==> src/rtl/register_file.sv <==
// 32x32 register file: one write port, two independently enabled registered read ports.
// Define REGFILE_BYPASS_EN to forward same-edge write data to a colliding read port.
module register_file (
  output logic [31:0] OutA,
  output logic [31:0] OutB,
  input  logic [31:0] IN,
  input  logic        clk,
  input  logic        WE,
  input  logic [4:0]  WA,
  input  logic        RE_A,
  input  logic        RE_B,
  input  logic [4:0]  RA_A,
  input  logic [4:0]  RA_B,
  input  logic        rst
);

  localparam int unsigned DEPTH = 32;
  localparam int unsigned WIDTH = 32;

  logic [WIDTH-1:0] mem_q [DEPTH];
  logic [WIDTH-1:0] mem_d [DEPTH];
  logic [WIDTH-1:0] out_a_q, out_a_d;
  logic [WIDTH-1:0] out_b_q, out_b_d;

  // Next-state for the array and both read registers; disabled ports hold.
  always_comb begin
    mem_d   = mem_q;
    out_a_d = out_a_q;
    out_b_d = out_b_q;

    if (WE) begin
      mem_d[WA] = IN;
    end

`ifdef REGFILE_BYPASS_EN
    if (RE_A) begin
      out_a_d = (WE && (RA_A == WA)) ? IN : mem_q[RA_A];
    end
    if (RE_B) begin
      out_b_d = (WE && (RA_B == WA)) ? IN : mem_q[RA_B];
    end
`else
    // Reads see pre-edge contents; a colliding write shows up on the next read.
    if (RE_A) begin
      out_a_d = mem_q[RA_A];
    end
    if (RE_B) begin
      out_b_d = mem_q[RA_B];
    end
`endif
  end

  always_ff @(posedge clk or posedge rst) begin
    if (rst) begin
      for (int i = 0; i < DEPTH; i++) begin
        mem_q[i] <= '0;
      end
      out_a_q <= '0;
      out_b_q <= '0;
    end else begin
      mem_q   <= mem_d;
      out_a_q <= out_a_d;
      out_b_q <= out_b_d;
    end
  end

  assign OutA = out_a_q;
  assign OutB = out_b_q;

endmodule

==> config.mk <==
export PLATFORM = asap7
export DESIGN_NAME = register_file
export DESIGN_NICKNAME = d
export VERILOG_FILES = /design/src/rtl/register_file.sv
export SDC_FILE = /design/constraint.sdc
export NUM_CORES = 2
export LEC_CHECK = 0
export CAP_MARGIN = 20
export CORE_UTILIZATION = 30
export CORNER = BC
export CTS_CLUSTER_SIZE = 14
export DETAILED_ROUTE_END_ITERATION = 8
export DONT_BUFFER_PORTS = 1
export PLACE_DENSITY = 0.59
export SYNTH_ARGS = -nofsm -noshare
export SYNTH_HDL_FRONTEND = slang
export SYNTH_SLANG_ARGS = --single-unit
==> constraint.sdc <==
# times in ps, capacitances in fF
create_clock -name clk -period 2230 [get_ports clk]
set_clock_uncertainty 15 [all_clocks]
set_input_delay 334.5 -clock clk [delete_from_list [all_inputs] [get_ports clk]]
set_output_delay 334.5 -clock clk [all_outputs]
set_load 5 [all_outputs]
== Word level (Yosys, flattened, before mapping) ==
Index checks and enable logic that the tools add are counted.
Word-level totals
  output and inout port bits: 64
  register bits: 1088
  logic and storage cells: 51
  input bits: 52
Cells by class
  $lt $le $gt $ge: 4
  reduce and logical (&&, ||, !) cells: 1
  bitwise logic cells: 3
  mux-type cells: 9
Operators with widths (number)
  1024-bit bitwise mux: 1
  32-bit binary-select mux with 5-bit select: 2
  32-bit demux with 5-bit select: 1
  32-bit 2-to-1 mux: 5
  6-bit >= comparator, second input constant: 3
  5-bit inverter with 6-bit output: 3
  6-bit by 1-bit < comparator with 1-bit output, second input constant: 1
  1-bit logical AND: 1

== Longest topological paths before layout ==
  word-level depth: 6
  mapped depth: 9
  gate-level depth less buffers: 6

== Worst setup path after synthesis ==
No wires, ideal clock.
  kind: input -> register
  from: input WA[3]
  to: register mem_q[679] in the netlist's numbering
  data required time: 2200.3 ps
  arrival: 488.5 ps
  buffers on the path: 3
  library setup time: 14.7 ps
  slack: 1711.9 ps
  cell stages on the path: 8
  cell sequence: BUFx2 INVx1 OR3x1 OR2x2 BUFx2 BUFx2 NAND2x1 OA21x2
Between the ends
  longest elaborated chain between the ends: 6
  elaborated cells between the ends (all ways): 7
  those cells by class: order compare (2); mux (3); bitwise (1); reduce/logical (1)
Ends and longest elaborated chain
  from (decl): RTL line 9  | input logic [4:0] WA,
  5-bit inverter with 6-bit output (implied by the code) (*): RTL line 32  | mem_d[WA] = IN;
  6-bit >= comparator (implied by the code) or 6-bit by 1-bit < comparator with 1-bit output (tied branches): RTL line 32
  1-bit logical AND (implied by the code): RTL line 32
  32-bit 2-to-1 mux (implied by the code): RTL line 32
  32-bit demux with 5-bit select (*): RTL line 32
  1024-bit bitwise mux (*): RTL line 32
  to (signal assigned): RTL line 61  | mem_q <= mem_d;
  to (decl): RTL line 20  | logic [WIDTH-1:0] mem_q [DEPTH];
Mark *: on every way between the ends. The rest lies on a longest branch, timed or not.
A chain may end at the register's enable or synchronous reset.

== Final worst setup path ==
  from: input RA_A[0]
  to: register out_a_q[21] (netlist: OutA[21])
Between the ends
  longest elaborated chain between the ends: 4
Ends and longest elaborated chain
  from (decl): RTL line 12  | input logic [4:0] RA_A,
  5-bit inverter with 6-bit output (implied by the code): RTL line 45  | out_a_d = mem_q[RA_A];
  32-bit binary-select mux with 5-bit select: RTL line 45
  32-bit 2-to-1 mux (implied by the code) (2 in series): RTL line 45
  to (signal assigned): RTL line 62  | out_a_q <= out_a_d;
  to (decl): RTL line 22  | logic [WIDTH-1:0] out_a_q, out_a_d;
No other way between the ends. The select of a mux whose other input is x is not followed.

==> metrics.md <==
| Metric | Value |
|---|---|
| Status | `complete, but fails checks` |
| Failing checks | `max-slew violations` |
| Number of DRC markers in iteration 0 | `2328` |
| VDD IR max | `0.001353 V` |
| Setup bufs post-CTS | `0` |
| Die width | `58.56 microns` |
| Worst Tran Pin Value | `365.5 ps` |
| Share of cells above drive strength 1 | `25.90%` |
| Multi-input gate area | `464.2 sq um` |
| TritonCTS clock tree | `done` |
| Num rows | `209` |
| Clk root buf | `BUFx16f` |
| CTS Hold Buffers Added | `0` |
| Final setup vio count | `0` |
| Syn. warnings | `1` |
| Cell depth of the worst flop-to-flop path | `6` |
| Diode count | `0` |
| Largest net degree at the start of global routing | `183` |
| Crit Path Max Fanout | `91` |
| Most used flip-flop cell after synthesis | `DFFASRHQNx1` |
| Vias/cell | `8.931` |
| PwrDens | `2474 mW/mm^2` |
| Async S/R FF share, synth | `100.0%` |
| Netlist cell types | `20` |
| Vias in the first global route | `63010` |
| Fill count | `14370` |
| Commonest non-fill, non-tap cell in the layout | `NAND2x1` |
| Critical Setup Path Class | `in -> reg` |
| CP Launch Point | `RA_A[0]` |
| Gr ovfl total | `0` |
| TNS Setup | `0 ps` |
| WHS | `33.52 ps` |
| DRT Wirelength | `30.84 mm` |
| Grt peak-use layer | `M2` |
| Placed Cells | `8343` |
| Fin nets | `7859` |
| Vias | `75390` |
| Final Critical Period | `902.6 ps` |
| Synth Cell Area | `959.6 sq um` |
| M3 Track Usage GR | `19.90%` |
| Synth Instances | `7261` |
| Layout area overhead | `6.704%` |
| Clk buf depth | `3` |
| Final std cells w/o fill | `8441` |
| First-pass DRT Iterations | `5` |
| Core region area | `0.003187 sq mm` |
| Post-DR wirelength/cell | `3.653 microns` |
| Post-cts resize count | `0` |
| First-pass GRT wire length | `42.78 mm` |
| Reg-to-reg critical path startpoint | `mem_q[788]` |
| M4 global-route usage | `3.874%` |
| Routability cong. | `0.5818` |
| Leak | `533.3 nW` |
| Slew headroom | `-14.23%` |
| Sequential share of the synthesized area | `42.98%` |
| Final Cycle Share | `40.48%` |
| Post-route ant nets | `0` |
| CTS H-tree lvls | `3` |
| Die area | `0.003429 sq mm` |
| Kind of launch point of the worst setup path | `primary input` |
| Final core utilization | `32.12%` |
| HPWL Detailed | `16.69 mm` |
| CP required | `2285 ps` |
| Gr usage total | `10.35%` |
| Slew Limit Fails | `70` |
| R2r endpoint | `OutB[20]` |
| Port Buffer Count | `0` |
| CTS buffer count | `87` |
| Clock transition at the registers of the reported paths | `11 ps` |
| Initial Utilization | `30.10%` |
| Most frequent cells in the layout | `1426 x NAND2x1, 1088 x DFFASRHQNx1, 1088 x TIEHIx1` |
| Min-Delay Path Class | `reg -> reg` |
| Die H | `58.56 microns` |
| Register area | `412.4 sq um` |
| GR Layer Usage M2 | `25.54%` |
| Max capacitance violation total | `0` |
| CP Data Arrival Time | `958 ps` |
| Residual DRC count | `0` |
| Flop2flop setup slack | `2019 ps` |
| Placed cell areas | `982.0 sq um` |
| Num ports | `116` |
| Worst setup path endpoint | `OutA[21]` |
| Sink Count | `1088` |
| Clock Latency Late Sink | `86 ps` |
| RSZ-0062 raised after global routing | `no` |
| Post-synthesis register bit count | `1088` |
| Post-route cell area | `0.001024 sq mm` |
| Mean Syn Cell Area | `0.1322 sq um` |
| CP Capture Type | `flop` |
| Endpoints failing hold | `0` |
| Fmax | `1108 MHz` |
worst min path at each step:
stage	end	depth (start not counted)	slack (ps)	from
6_report	mem_q[416]	2	34	mem_q[416]
5_1_grt	mem_q[410]	2	34	mem_q[410]
4_1_cts	mem_q[955]	2	33	mem_q[955]
3_5_place_dp	mem_q[955]	2	33	mem_q[955]
3_3_place_gp	mem_q[947]	2	33	mem_q[947]
2_1_floorplan	mem_q[1000]	2	32	mem_q[1000]
cells in the mapped netlist, drive strengths merged (12+ instances only):
| cell type | number | area share, % |
|---|---|---|
| NAND2 | 1436 | 13 |
| OA21 | 1024 | 11 |
| NOR2 | 269 | 2.5 |
| BUF | 733 | 5.9 |
| OR3 | 15 | 0.14 |
| INV | 640 | 2.9 |
| OR2 | 12 | 0.11 |
| AO21 | 947 | 8.6 |
| AND5 | 64 | 0.78 |
| OA211 | 759 | 9.2 |
| OR4 | 251 | 2.7 |
| DFFASRHQN | 1088 | 43 |
through the flow:
stage | power [mW] | setup slack [ps]
after global routing | 2.593 | 1367
after global placement | 1.693 | 1294
final | 2.533 | 1327
after floorplan | 1.683 | 824.6
after detailed placement | 1.699 | 1364
after CTS | 2.525 | 1451
critical path, cell delays in order:
cell and delay [ps]:
BUFx24 16, BUFx16f 16, BUFx6f 70, BUFx16f 30
BUFx3 77, BUFx3 74, OA211x2 47, AO21x1 17
OR4x1 25, AND5x1 20, AO21x1 15
report_power, final:
group          internal, mW  switching [mW]  leakage (nW)
combinational         0.374           0.319           358
clock                 0.543           0.288          41.9
sequential            0.880           0.128           134
total                  1.80           0.735           533
state kept, by name (all words and copies together) (netlist names):
| signal | cells |
|---|---|
| OutA | 32 |
| mem_q | 1024 |
| OutB | 32 |
metal layers:
layer	wire, microns	vias up
M6	26	8
M3	14070	6785
M4	4886	444
M1	-	24650
M7	25	-
M2	11220	43480
M5	611	25
cell families after synthesis:
family / share of synthesized area, %
AOI/OAI and AO/OA: 28.89
buffers and inverters: 8.769
DFF: 42.98
other: 0.004558
and+or+nand+nor: 19.36
area by class of cell:
type / instances / area share, %
multi-input combinational: 4799 / 45.34
sequential: 1088 / 40.28
tie: 1088 / 4.648
clock buffer: 91 / 3.876
inverter: 640 / 2.741
tap: 629 / 1.791
timing repair buffer: 103 / 1.239
clock inverter: 3 / 0.08117
(Power assumes the default switching activity.)
